<file path="src/rtl/abs_dif_seq.sv">
// rtl/abs_dif_seq.sv - sequential |a-b| engine using an external agb/aeb/alb comparator
module abs_dif_seq #(
  parameter int N = 4
) (
  input  logic         clk,
  input  logic         rst,
  input  logic         start,
  input  logic [N-1:0] a,
  input  logic [N-1:0] b,
  output logic [N-1:0] cmp_a,
  output logic [N-1:0] cmp_b,
  input  logic         agb,
  input  logic         aeb,
  input  logic         alb,
  output logic         busy,
  output logic         done,
  output logic [N-1:0] dif,
  output logic         a_lt_b,
  output logic         a_eq_b,
  output logic         err
);

  localparam int CW = (N > 2) ? $clog2(N) : 1;
  localparam logic [CW-1:0] LAST_BIT = CW'(N - 1);

  typedef enum logic [1:0] {
    S_IDLE,
    S_CMP,
    S_SUB,
    S_DONE
  } state_t;

  state_t        state_q, state_d;
  logic [N-1:0]  cmp_a_q, cmp_a_d;
  logic [N-1:0]  cmp_b_q, cmp_b_d;
  logic [N-1:0]  max_q, max_d;
  logic [N-1:0]  min_q, min_d;
  logic [N-1:0]  res_q, res_d;
  logic [CW-1:0] cnt_q, cnt_d;
  logic          borrow_q, borrow_d;
  logic          busy_q, busy_d;
  logic          done_q, done_d;
  logic [N-1:0]  dif_q, dif_d;
  logic          a_lt_b_q, a_lt_b_d;
  logic          a_eq_b_q, a_eq_b_d;
  logic          err_q, err_d;
  logic          flags_one_hot;
  logic          diff_bit;

  // Next-state and datapath: latch operands, order them by the comparator flags,
  // then subtract min from max one bit per cycle, LSB first.
  always_comb begin
    state_d       = state_q;
    cmp_a_d       = cmp_a_q;
    cmp_b_d       = cmp_b_q;
    max_d         = max_q;
    min_d         = min_q;
    res_d         = res_q;
    cnt_d         = cnt_q;
    borrow_d      = borrow_q;
    busy_d        = 1'b0;
    done_d        = 1'b0;
    dif_d         = dif_q;
    a_lt_b_d      = a_lt_b_q;
    a_eq_b_d      = a_eq_b_q;
    err_d         = err_q;
    flags_one_hot = (agb & ~aeb & ~alb) | (~agb & aeb & ~alb) | (~agb & ~aeb & alb);
    diff_bit      = max_q[0] ^ min_q[0] ^ borrow_q;

    case (state_q)
      S_IDLE: begin
        if (start) begin
          cmp_a_d = a;
          cmp_b_d = b;
          busy_d  = 1'b1;
          state_d = S_CMP;
        end
      end
      S_CMP: begin
        if (!flags_one_hot) begin
          err_d    = 1'b1;
          dif_d    = '0;
          a_lt_b_d = 1'b0;
          a_eq_b_d = 1'b0;
          done_d   = 1'b1;
          state_d  = S_DONE;
        end else if (aeb) begin
          err_d    = 1'b0;
          dif_d    = '0;
          a_lt_b_d = 1'b0;
          a_eq_b_d = 1'b1;
          done_d   = 1'b1;
          state_d  = S_DONE;
        end else begin
          max_d    = agb ? cmp_a_q : cmp_b_q;
          min_d    = agb ? cmp_b_q : cmp_a_q;
          a_lt_b_d = alb;
          a_eq_b_d = 1'b0;
          err_d    = 1'b0;
          cnt_d    = '0;
          borrow_d = 1'b0;
          busy_d   = 1'b1;
          state_d  = S_SUB;
        end
      end
      S_SUB: begin
        borrow_d = (~max_q[0] & min_q[0]) | (~(max_q[0] ^ min_q[0]) & borrow_q);
        max_d    = max_q >> 1;
        min_d    = min_q >> 1;
        res_d    = {diff_bit, res_q[N-1:1]};
        cnt_d    = cnt_q + 1'b1;
        busy_d   = 1'b1;
        if (cnt_q == LAST_BIT) begin
          dif_d   = res_d;
          cnt_d   = '0;
          busy_d  = 1'b0;
          done_d  = 1'b1;
          state_d = S_DONE;
        end
      end
      default: begin
        state_d = S_IDLE;
      end
    endcase
  end

  // State register with synchronous reset; busy and done are registered outputs.
  always_ff @(posedge clk) begin
    if (rst) begin
      state_q  <= S_IDLE;
      cmp_a_q  <= '0;
      cmp_b_q  <= '0;
      max_q    <= '0;
      min_q    <= '0;
      res_q    <= '0;
      cnt_q    <= '0;
      borrow_q <= 1'b0;
      busy_q   <= 1'b0;
      done_q   <= 1'b0;
      dif_q    <= '0;
      a_lt_b_q <= 1'b0;
      a_eq_b_q <= 1'b0;
      err_q    <= 1'b0;
    end else begin
      state_q  <= state_d;
      cmp_a_q  <= cmp_a_d;
      cmp_b_q  <= cmp_b_d;
      max_q    <= max_d;
      min_q    <= min_d;
      res_q    <= res_d;
      cnt_q    <= cnt_d;
      borrow_q <= borrow_d;
      busy_q   <= busy_d;
      done_q   <= done_d;
      dif_q    <= dif_d;
      a_lt_b_q <= a_lt_b_d;
      a_eq_b_q <= a_eq_b_d;
      err_q    <= err_d;
    end
  end

  assign cmp_a  = cmp_a_q;
  assign cmp_b  = cmp_b_q;
  assign busy   = busy_q;
  assign done   = done_q;
  assign dif    = dif_q;
  assign a_lt_b = a_lt_b_q;
  assign a_eq_b = a_eq_b_q;
  assign err    = err_q;

endmodule

</file>
<file path="config.mk">
export PLATFORM = asap7
export DESIGN_NAME = abs_dif_seq
export DESIGN_NICKNAME = d
export VERILOG_FILES = /design/src/rtl/abs_dif_seq.sv
export SDC_FILE = /design/constraint.sdc
export NUM_CORES = 1
export LEC_CHECK = 0
export BUFFER_PORTS_ARGS = -buffer_cell BUFx2_ASAP7_75t_R
export CORE_UTILIZATION = 40
export CORNER = WC
export DETAILED_ROUTE_END_ITERATION = 6
export GPL_ROUTABILITY_DRIVEN = 0
export PLACE_DENSITY = 0.67
export SLEW_MARGIN = 20
export SYNTH_ARGS = -nofsm -noshare
export SYNTH_HDL_FRONTEND = slang
export SYNTH_SLANG_ARGS = --single-unit
</file>
<file path="constraint.sdc">
# times in ps, capacitances in fF
create_clock -name clk -period 287 [get_ports clk]
set_input_delay 14.35 -clock clk [delete_from_list [all_inputs] [get_ports clk]]
set_output_delay 14.35 -clock clk [all_outputs]
set_load 10 [all_outputs]
</file>
==> qor.csv, run 1 <==
stage;metric;value;unit
outcome;status;finished with violations;
outcome;failed_checks;negative setup slack;
synth;synthDominantCellAreaShare;38.6;%
min_path;hold_depth;3;
synth;syn_area_per_cell;0.123;um^2
pwr;finalPower;448;uW
detailed_routing;drt-pass1-iter-count;3;
setup_path;cp_top_family;simple AND/OR/NAND/NOR gates;
setup_path;reg2reg_setup_slack;-33;ps
synth;synth-xor-area-share;1.35;%
global_routing;grt_overflow_total;0;
synth;synthFlopType;DFFHQNx1;
sta;fin_skew;6.87;ps
min_path;hold_path.class;in2reg;
floorplan;die_x;9.89;um
layout;fin_nets;289;
floorplan;start_util;42.1;%
setup_path;cp.required;340;ps
sta;setup_slack;-33.0;ps
detailed_routing;detail-route-antenna-nets;0;
detailed_routing;drtIter0Drc;30;
synth;ys_ff_latch;33;
setup_path;critical_path_arrival;373;ps
min_path;min_to;cmp_a[0]$_SDFFE_PP0P_;
setup_path;max_stage_delay;94;ps
global_routing;track_usage;6.12;%
setup_path;cp_num_buf_inv;2;
synth;synth_compound_area_share;17.9;%
global_routing;grt_max_degree;17;
floorplan;die_h;9.89;um
detailed_routing;vias;1829;
layout;diodes;0;
setup_path;r2r_cells;5;
synth;synth-seq-area-share;38.6;%
floorplan;die-area;97.9;um^2
synth;synth_area_leaders;DFFHQNx1 (39%), NAND2x1 (10%), OA211x2 (7.5%);
placement;dp_cells;298;
sta;relSlewSlack;66.5;%
setup_path;cp_slowest_cell;DFFHQNx1;
sta;hold_viol;0;
setup_path;cp-start-kind;register;
placement;post-dp-hpwl;316;um
synth;synth_comb_area_leader;simple AND/OR/NAND/NOR gates;
sta;post-route-min-period;320;ps
placement;dpl_cell_area;29.5;um^2
synth;synth_top_area_cell;DFFHQNx1;
synth;syn-cell-area;24.9;um^2
job;cap_violations;0;
layout;syn_to_final_growth;34.4;%
synth;netlist-cell-type-count;28;
setup_path;crit_type;reg2reg;
global_routing;grt_pass1_wl;768;um
setup_path;path_cells;INVx2 > AND4x2 > BUFx3 > OR3x1 > AND4x1;
sta;rsz0062_at_grt;true;
sta;fin_crit_sh;112;%
layout;fin_cells;331;
detailed_routing;route.detailed.drc;0;
synth;yosysWarnings;1;
clock_tree;clock_path_buffers;2;
pwr;max-vdd-ir-drop;3260;uV
detailed_routing;wire_per_inst;1.43;um
clock_tree;clkLatencyLatePin;75;ps
clock_tree;numCtsBuffers;5;
pwr;leakage;468;nW
setup_path;timing.rr.end;max_q[0]$_SDFFE_PP0P_;
global_routing;grt_pass1_vias;1750;
sta;drv_slew;0;
synth;synth_fa_ha_area_share;0.819;%
floorplan;io_pins;31;
synth;synth_cells;203;
clock_tree;htreeDepth;2;
sta;hold_ws;7.49;ps
global_routing;grtUsagem2;13.5;%
layout;drive_gt1_share;51.6;%
synth;synth_nets;218;
sta;fmax;3.12;GHz
layout;stdcell_area;33.5;um^2
global_routing;top_usage_layer;M2;
clock_tree;cts_root_buf;BUFx2;
setup_path;r2r_start;state_q[0]$_SDFFE_PP0P_;
sta;setup_viol;29;
clock_tree;cts_tree;built;
placement;portBuffers;30;
floorplan;num_rows;28;
sta;tightestPinTransition;107;ps
clock_tree;clk_pin_slew_worst_paths;47;ps
global_routing;use_m3;11.6;%
detailed_routing;finalWirelength;474;um
synth;async_flop_share;0;%
pwr;p_per_area;13400;mW/mm^2
floorplan;core;59.2;um^2
setup_path;endpoint_kind;register;
detailed_routing;viasPerCell;5.53;
min_path;hp-start;a[0];
clock_tree;cts_sinks;33;
global_routing;m4_usage;2.36;%
placement;post-place-ws;-39.6;ps
synth;synthSimpleGateAreaFrac;26.7;%
setup_path;crit_fanout;10;
## worst max path at each step
stage	start	endpoint	slack [ps]	depth (start not counted)
3_5_place_dp	state_q[0]$_SDFFE_PP0P_	max_q[3]$_SDFFE_PP0P_	-40	5
2_1_floorplan	state_q[1]$_SDFFE_PP0P_	cmp_a[0]$_SDFFE_PP0P_	-41	6
5_1_grt	state_q[0]$_SDFFE_PP0P_	cmp_a[0]$_SDFFE_PP0P_	-44	6
6_report	state_q[0]$_SDFFE_PP0P_	max_q[0]$_SDFFE_PP0P_	-33	5
4_1_cts	state_q[0]$_SDFFE_PP0P_	cmp_a[2]$_SDFFE_PP0P_	-35	6
3_3_place_gp	state_q[0]$_SDFFE_PP0P_	max_q[3]$_SDFFE_PP0P_	-35	5
## through the flow
stage / setup TNS [ps] / util, %
global route: -938 / 56.6
global placement: -748 / 49.8
finish: -646 / 56.6
CTS: -662 / 54.8
floorplan: -798 / -
detailed placement: -794 / 49.8
## metal layers
layer / part of all wire, % / wire, um
M3: 47 / 223
M2: 43 / 202
M7: 0 / 0
M5: 3.4 / 16
M6: 0 / 0
M4: 6.8 / 32
## kinds of logic after synthesis
logic type	count (synthesis)
AO/OA/AOI/OAI	39
flip-flops	33
AND/OR/NAND/NOR	72
buffers and inverters	56
adder cells (fa/ha/maj)	1
XOR/XNOR	2
## flip-flops by register name, indices dropped and copies added, names as in the netlist, 2 cells and up
| name | cells |
|---|---|
| cmp_a | 4 |
| cmp_b | 4 |
| dif | 4 |
| max_q | 4 |
| min_q | 4 |
| res_q | 3 |
| cnt_q | 2 |
| state_q | 2 |
## synth_stat cells, types with 2 or more instances
cell	n
NOR3x1	2
OA21x2	4
OR4x1	4
INVx2	2
AOI211x1	2
DFFHQNx1	33
AND4x1	6
AOI21x1	4
NAND2x1	29
OA211x2	16
BUFx6f	2
OR2x2	5
AO21x1	8
BUFx2	10
AND2x2	11
OR3x1	12
BUFx3	9
INVx1	31
OAI21x1	4
## layout by cell type, fill, tap and decap left out, types with 3 or more instances in the layout
cell type and count:
OAI21x1 4, INVx2 4, AND2x4 3, OA211x2 16, NAND2x1 26, NAND2x2 3, BUFx6f 19, AND4x1 6
BUFx2 67, OR2x2 5, BUFx3 8, OR4x1 4, OA21x2 4, AOI21x1 4, INVx1 29, AO21x1 8
AND2x2 8, DFFHQNx1 33, OR3x1 12
## final cells by class
type | count | area [um^2]
Clock buffer | 8 | 0.583
Inverter | 33 | 1.50
Tap cell | 56 | 1.63
Multi-Input combinational cell | 115 | 12.4
Sequential cell | 33 | 9.62
Timing Repair Buffer | 86 | 7.77
Fill cell | 286 | 25.7
## worst reg2reg max path, stage by stage (launching register included)
cell and delay, ps:
DFFHQNx1 94, INVx2 21, AND4x2 77, BUFx3 41, OR3x1 22, AND4x1 44
## power by group
| group | switching (mW) | internal (mW) | total, mW |
|---|---|---|---|
| Combinational | 0.119 | 0.114 | 0.234 |
| Clock | 0.0342 | 0.0218 | 0.0559 |
| Sequential | 0.0136 | 0.144 | 0.158 |
| Total | 0.167 | 0.280 | 0.448 |
## what timing repair did
item | in CTS | in global routing
endpoints found under the hold margin | 11 | 0
pin swaps | 14 | 6
setup buffers | 8 | 5
gates resized for setup | 25 | 16
gates cloned | 2 | 1
hold buffers | 9 | 0
setup endpoints to repair | 34 | 36
No activity file was read; power rests on OpenSTA's default activity.
==> run 2, diff against run 1 <==
- CORE_MARGIN: unset -> 0.75
==> run 2 against run 1 <==
  * The run still ends with negative setup slack unresolved
  * Fmax down 0.37%
  * Via count up 4.1%
  * Clock-buffer cell count unchanged
  * Hold slack better by 0.95 ps
  * Die area down 9.9%
  * Combinational power down 6%
  * Flip-flop and latch count unchanged
  * Cell area up 0.13%
  * Cell count up 2.4%
  * Total power up 1.3%
  * Global-route usage up 0.53 points
  * Non-clock buffer count up 7
==> qor.csv, run 2 (synthesis gave the netlist of run 1 again) <==
stage;metric;value;unit;change
clock_tree;cts_sinks;33;;unchanged
clock_tree;numCtsBuffers;5;;unchanged
floorplan;num_rows;29;;+3.6%
sta;hold_ws;8.44;ps;+0.948 ps
layout;stdcell_area;33.6;um^2;+0.13%
outcome;status;finished with violations;;
floorplan;io_pins;31;;unchanged
sta;setup_viol;29;;unchanged
detailed_routing;finalWirelength;459;um;-3.2%
detailed_routing;route.detailed.drc;0;;unchanged
placement;portBuffers;30;;unchanged
global_routing;grt_pass1_wl;764;um;-0.52%
layout;layout.cells.most_common;BUFx2;;
min_path;hp-start;a[2];;
setup_path;cp.required;342;ps;+2 ps
floorplan;core;61.7;um^2;+4.3%
layout;drive_gt1_share;51.6;%;about the same
detailed_routing;dr_wl_m3;224;um;+0.45%
setup_path;r2r_start;state_q[0]$_SDFFE_PP0P_;;
detailed_routing;wire_per_inst;1.35;um;-5.4%
global_routing;grt_pass1_vias;1812;;+3.5%
floorplan;die-area;88.2;um^2;-9.9%
global_routing;grt_overflow_total;0;;unchanged
setup_path;crit_fanout;4;;-6
detailed_routing;m2_length;192;um;-5.0%
setup_path;endpoint_kind;register;;
sta;post-route-min-period;321;ps;+1.20 ps
setup_path;cp-start-kind;register;;
floorplan;start_util;40.4;%;-1.7 points
min_path;min_to;cmp_a[2]$_SDFFE_PP0P_;;
detailed_routing;vias;1904;;+4.1%
sta;tightestPinTransition;117;ps;+9.45 ps
floorplan;die_h;9.39;um;-5.1%
min_path;hold_depth;3;;unchanged
pwr;leakage;457;nW;-2.2%
setup_path;critical_path_arrival;377;ps;+3 ps
layout;final_cell_mix;BUFx2 (74), DFFHQNx1 (33), INVx1 (29);;
clock_tree;cts_tree;built;;
placement;dpl_cell_area;29.5;um^2;about the same
layout;syn_to_final_growth;34.6;%;
global_routing;track_usage;6.64;%;+0.53 points
sta;hold_viol;0;;unchanged
sta;drv_slew;0;;unchanged
clock_tree;clk_pin_slew_worst_paths;48;ps;about the same
sta;setup_slack;-34.2;ps;-1.20 ps
sta;rsz0062_at_grt;true;;
sta;fin_crit_sh;112;%;+0.42 points
clock_tree;clkLatencyLatePin;78;ps;+2 ps
clock_tree;cts_root_buf;BUFx2;;
job;cap_violations;0;;unchanged
detailed_routing;drt-pass1-iter-count;3;;unchanged
placement;post-dp-hpwl;304;um;-3.9%
min_path;hold_path.class;in2reg;;
setup_path;timing.rr.end;cmp_a[1]$_SDFFE_PP0P_;;
placement;post-place-ws;-40.2;ps;-0.592 ps
pwr;p_per_area;13500;mW/mm^2;+1.2%
sta;fin_skew;7.76;ps;+0.885 ps
layout;diodes;0;;unchanged
floorplan;die_x;9.39;um;-5.1%
setup_path;reg2reg_setup_slack;-34;ps;about the same
sta;relSlewSlack;63.5;%;-3.0 points
detailed_routing;drtIter0Drc;51;;+70%
setup_path;crit_type;reg2reg;;
setup_path;r2r_cells;6;;+1
detailed_routing;dr_wl_m4;27;um;-16%
detailed_routing;detail-route-antenna-nets;0;;unchanged
layout;fin_cells;339;;+2.4%
clock_tree;clock_path_buffers;2;;unchanged
placement;dp_cells;300;;+0.67%
global_routing;grt_max_degree;17;;unchanged
layout;fin_nets;295;;+2.1%
pwr;max-vdd-ir-drop;3320;uV;+1.8%
sta;fmax;3.11;GHz;-0.37%
detailed_routing;viasPerCell;5.62;;+1.6%
clock_tree;htreeDepth;2;;unchanged
outcome;failed_checks;negative setup slack;;
-- run 2: changes by cell type in the layout (fill, tap and decap cells not counted), sizes merged --
cell  delta
BUF      +7
AND2     -1
-- run 2: stage by stage --
step / util [%] / power (mW) / setup TNS [ps]
after CTS: 51.9 / 0.440 / -659
after global placement: 47.8 / 0.349 / -775
final: 54.4 / 0.453 / -669
after global routing: 54.4 / 0.469 / -979
after detailed placement: 47.8 / 0.350 / -844
after floorplan: - / 0.323 / -798
-- run 2: how the worst max path moves through the flow --
stage / start / end / slack [ps]
6_report: state_q[0]$_SDFFE_PP0P_ / cmp_a[1]$_SDFFE_PP0P_ / -34
3_5_place_dp: state_q[1]$_SDFFE_PP0P_ / busy$_SDFF_PP0_ / -40
3_3_place_gp: state_q[0]$_SDFFE_PP0P_ / busy$_SDFF_PP0_ / -36
4_1_cts: state_q[0]$_SDFFE_PP0P_ / cmp_a[1]$_SDFFE_PP0P_ / -32
2_1_floorplan: state_q[1]$_SDFFE_PP0P_ / cmp_a[0]$_SDFFE_PP0P_ / -41
5_1_grt: borrow_q$_SDFFE_PP0P_ / dif[3]$_SDFFE_PP0P_ / -44
-- run 2: layout make-up --
class,count,area [um^2]
well taps,58,1.69
multi-input cells,114,11.9
fillers,305,28.2
repair buffers,93,7.99
clock buffers,8,0.846
inverters,33,1.50
flip-flops and latches,33,9.62
-- run 2: timing repair --
action | CTS | global route
cloned | 2 | 0
endpoints found under the hold margin | 11 | 7
gates resized for setup | 20 | 17
endpoints found under the setup margin | 33 | 39
setup buffers | 5 | 8
hold buffers | 9 | 7
pin swaps | 10 | 6
-- run 2: power by group --
group | total (mW) | internal [mW] | switching [mW]
combinational | 0.220 | 0.106 | 0.113
sequential | 0.158 | 0.144 | 0.0136
clock | 0.0760 | 0.0393 | 0.0367
total | 0.453 | 0.289 | 0.164
-- run 2: worst max-delay path, stage by stage, from the launching register on --
cell	delay, ps
DFFHQNx1	94
INVx2	19
BUFx6f	27
OR3x1	59
BUFx3	44
NAND2x1	16
OA211x2	40
-- run 2: routing by layer --
metal / share of wire [%] / global-route usage (%) / vias up
M1: - / - / 801
M2: 42 / 15.1 / 1005
M3: 49 / 12.6 / 77
M6: 0 / 0 / 0
M4: 5.9 / 2.38 / 21
M5: 3.1 / 2.29 / 0
M7: 0 / 0 / -
==> run 3, diff against run 2 <==
- BUFFER_PORTS_ARGS: -buffer_cell BUFx2_ASAP7_75t_R -> -buffer_cell BUFx3_ASAP7_75t_R
- CORE_MARGIN: 0.75 -> unset
==> run 3 against run 2 <==
  * The run still ends with negative setup slack unresolved
  * Sequential power is essentially flat
  * Utilization rose by 1.3 points
  * First-iteration DRC count down 67%
  * Die area up 11%
  * Clock power decreased by 23%
  * Highest routed layer unchanged
==> qor.csv, run 3 (synthesis gave the netlist of run 1 again) <==
stage;metric;value;unit;change
outcome;status;finished with violations;;
outcome;failed_checks;negative setup slack;;
global_routing;grt_overflow_total;0;;unchanged
detailed_routing;detail-route-antenna-nets;0;;unchanged
layout;stdcell_area;33.0;um^2;-1.7%
placement;dpl_cell_area;29.7;um^2;+0.79%
floorplan;num_rows;28;;-3.4%
detailed_routing;dr_wl_m3;214;um;-4.5%
detailed_routing;drtIter0Drc;17;;-67%
detailed_routing;finalWirelength;460;um;+0.22%
layout;drive_gt1_share;49.1;%;-2.5 points
layout;syn_to_final_growth;32.3;%;
pwr;cell_internal_pwr;275;uW;-4.9%
detailed_routing;route.detailed.drc;0;;unchanged
floorplan;die_h;9.89;um;+5.3%
clock_tree;cts_root_buf;BUFx2;;
floorplan;core;59.2;um^2;-4.1%
min_path;hold_depth;3;;unchanged
global_routing;grt_max_degree;14;;-3
min_path;hp-start;a[2];;
clock_tree;cts_tree;built;;
clock_tree;numCtsBuffers;5;;unchanged
global_routing;grt_pass1_wl;767;um;+0.39%
placement;post-place-ws;-37.2;ps;+2.97 ps
setup_path;reg2reg_setup_slack;-31;ps;+3 ps
sta;fin_skew;8.44;ps;+0.683 ps
setup_path;endpoint_kind;register;;
pwr;power_frac_seq;36.2;%;+1.4 points
pwr;p_per_area;13200;mW/mm^2;-2.0%
pwr;switching_share;36.9;%;+0.79 points
placement;post-dp-hpwl;328;um;+7.8%
sta;final.setup.tns;-633;ps;+36.1 ps
detailed_routing;m2_length;194;um;+1.0%
pwr;max-vdd-ir-drop;2560;uV;-23%
layout;layout.cells.most_common;BUFx2;;
layout;seqCellArea;9.62;um^2;unchanged
sta;tightestPinTransition;101;ps;-15.7 ps
pwr;switchingPower;161;uW;-1.6%
sta;setup_viol;30;;+3.4%
sta;rsz0062_at_grt;true;;
layout;multi_input_area;11.9;um^2;+0.24%
layout;fillCellCount;314;;+3.0%
setup_path;critical_path_arrival;374;ps;-3 ps
global_routing;grt_pass1_vias;1740;;-4.0%
sta;fmax;3.14;GHz;+0.90%
floorplan;io_pins;31;;unchanged
setup_path;timing.rr.end;state_q[0]$_SDFFE_PP0P_;;
detailed_routing;vias;1860;;-2.3%
detailed_routing;viasPerCell;5.76;;+2.5%
setup_path;r2r_start;state_q[0]$_SDFFE_PP0P_;;
pwr;leakage;473;nW;+3.4%
floorplan;start_util;42.1;%;+1.7 points
sta;relSlewSlack;68.5;%;+4.9 points
detailed_routing;top_layer_used;M5;;
floorplan;die_x;9.89;um;+5.3%
placement;portBuffers;30;;unchanged
layout;diodes;0;;unchanged
setup_path;crit_fanout;4;;unchanged
min_path;hold_path.class;in2reg;;
detailed_routing;drt-pass1-iter-count;2;;-1
sta;post-route-min-period;318;ps;-2.87 ps
clock_tree;htreeDepth;2;;unchanged
pwr;p_clk_share;13.5;%;-3.3 points
setup_path;r2r_cells;6;;unchanged
clock_tree;clkLatencyLatePin;75;ps;-2 ps
sta;drv_slew;0;;unchanged
pwr;combinationalPowerShare;50.4;%;+1.9 points
layout;final_cell_mix;BUFx2 (36), DFFHQNx1 (33), BUFx3 (31);;
clock_tree;clk_pin_slew_worst_paths;47;ps;about the same
layout;fin_nets;283;;-4.1%
detailed_routing;wire_per_inst;1.42;um;+5.2%
clock_tree;cts_sinks;33;;unchanged
sta;setup_slack;-31.3;ps;+2.87 ps
detailed_routing;dr_wl_m4;35;um;+30%
floorplan;die-area;97.9;um^2;+11%
clock_tree;clock_path_buffers;2;;unchanged
global_routing;track_usage;6.18;%;-0.46 points
setup_path;crit_type;reg2reg;;
sta;hold_viol;0;;unchanged
setup_path;cp.required;343;ps;about the same
sta;fin_crit_sh;111;%;-1.0 points
min_path;min_to;cmp_a[2]$_SDFFE_PP0P_;;
job;cap_violations;0;;unchanged
setup_path;cp-start-kind;register;;
==> run 3: changes by cell type in the layout (fill, tap and decap cells not counted), sizes merged <==
cell  delta
BUF     -14
==> run 3: power by group through the flow <==
stage | clock network (mW) | registers, mW | logic, mW
floorplan | 0 | 0.165 | 0.159
global placement | 0 | 0.162 | 0.192
detailed placement | 0 | 0.162 | 0.193
CTS | 0.0593 | 0.157 | 0.213
global route | 0.0627 | 0.159 | 0.229
finish | 0.0587 | 0.158 | 0.220
==> run 3: per-layer routing <==
layer  vias to the layer above  global-route usage (%)
M1                         775                       -
M2                         987                    13.8
M3                          77                    11.3
M4                          21                    2.73
M5                           0                    2.50
M6                           0                       0
M7                           -                       0
==> run 3: cell type report <==
cell class | instances | share of cell area, %
Clock buffer | 6 | 1.72
Inverter | 33 | 4.55
Multi-Input combinational cell | 114 | 36.2
Sequential cell | 33 | 29.2
Tap cell | 56 | 4.95
Timing Repair Buffer | 81 | 23.4
==> run 3: how the worst max path moves through the flow <==
| stage | start | to | slack [ps] |
|---|---|---|---|
| 3_3_place_gp | state_q[0]$_SDFFE_PP0P_ | max_q[3]$_SDFFE_PP0P_ | -34 |
| 5_1_grt | state_q[0]$_SDFFE_PP0P_ | cmp_a[2]$_SDFFE_PP0P_ | -44 |
| 2_1_floorplan | state_q[1]$_SDFFE_PP0P_ | cmp_a[0]$_SDFFE_PP0P_ | -41 |
| 6_report | state_q[0]$_SDFFE_PP0P_ | state_q[0]$_SDFFE_PP0P_ | -31 |
| 4_1_cts | state_q[0]$_SDFFE_PP0P_ | cmp_a[0]$_SDFFE_PP0P_ | -34 |
| 3_5_place_dp | state_q[0]$_SDFFE_PP0P_ | max_q[3]$_SDFFE_PP0P_ | -37 |
==> run 3: timing repair <==
action	in CTS	in global routing
resized for setup	12	18
pin swaps	15	8
gates cloned	2	0
setup endpoints to repair	30	35
hold buffers	9	0
hold endpoints to repair	12	0
setup buffers	8	3
==> run 3: critical path, cell delays in order (launching register included) <==
cell and delay (ps):
DFFHQNx1 92, INVx2 19, BUFx6f 28, OR3x1 58, BUFx3 45, BUFx2 36
AOI211x1 21
==> run 3: metrics by stage <==
step	total power [mW]	util, %	cells	hold WS [ps]
2_1_floorplan	0.323	-	203	33.1
3_3_place_gp	0.354	50.2	296	68.1
3_5_place_dp	0.355	50.2	296	68.4
4_1_cts	0.430	54.5	321	4.39
5_1_grt	0.451	55.7	323	0.152
6_report	0.437	55.7	323	5.20
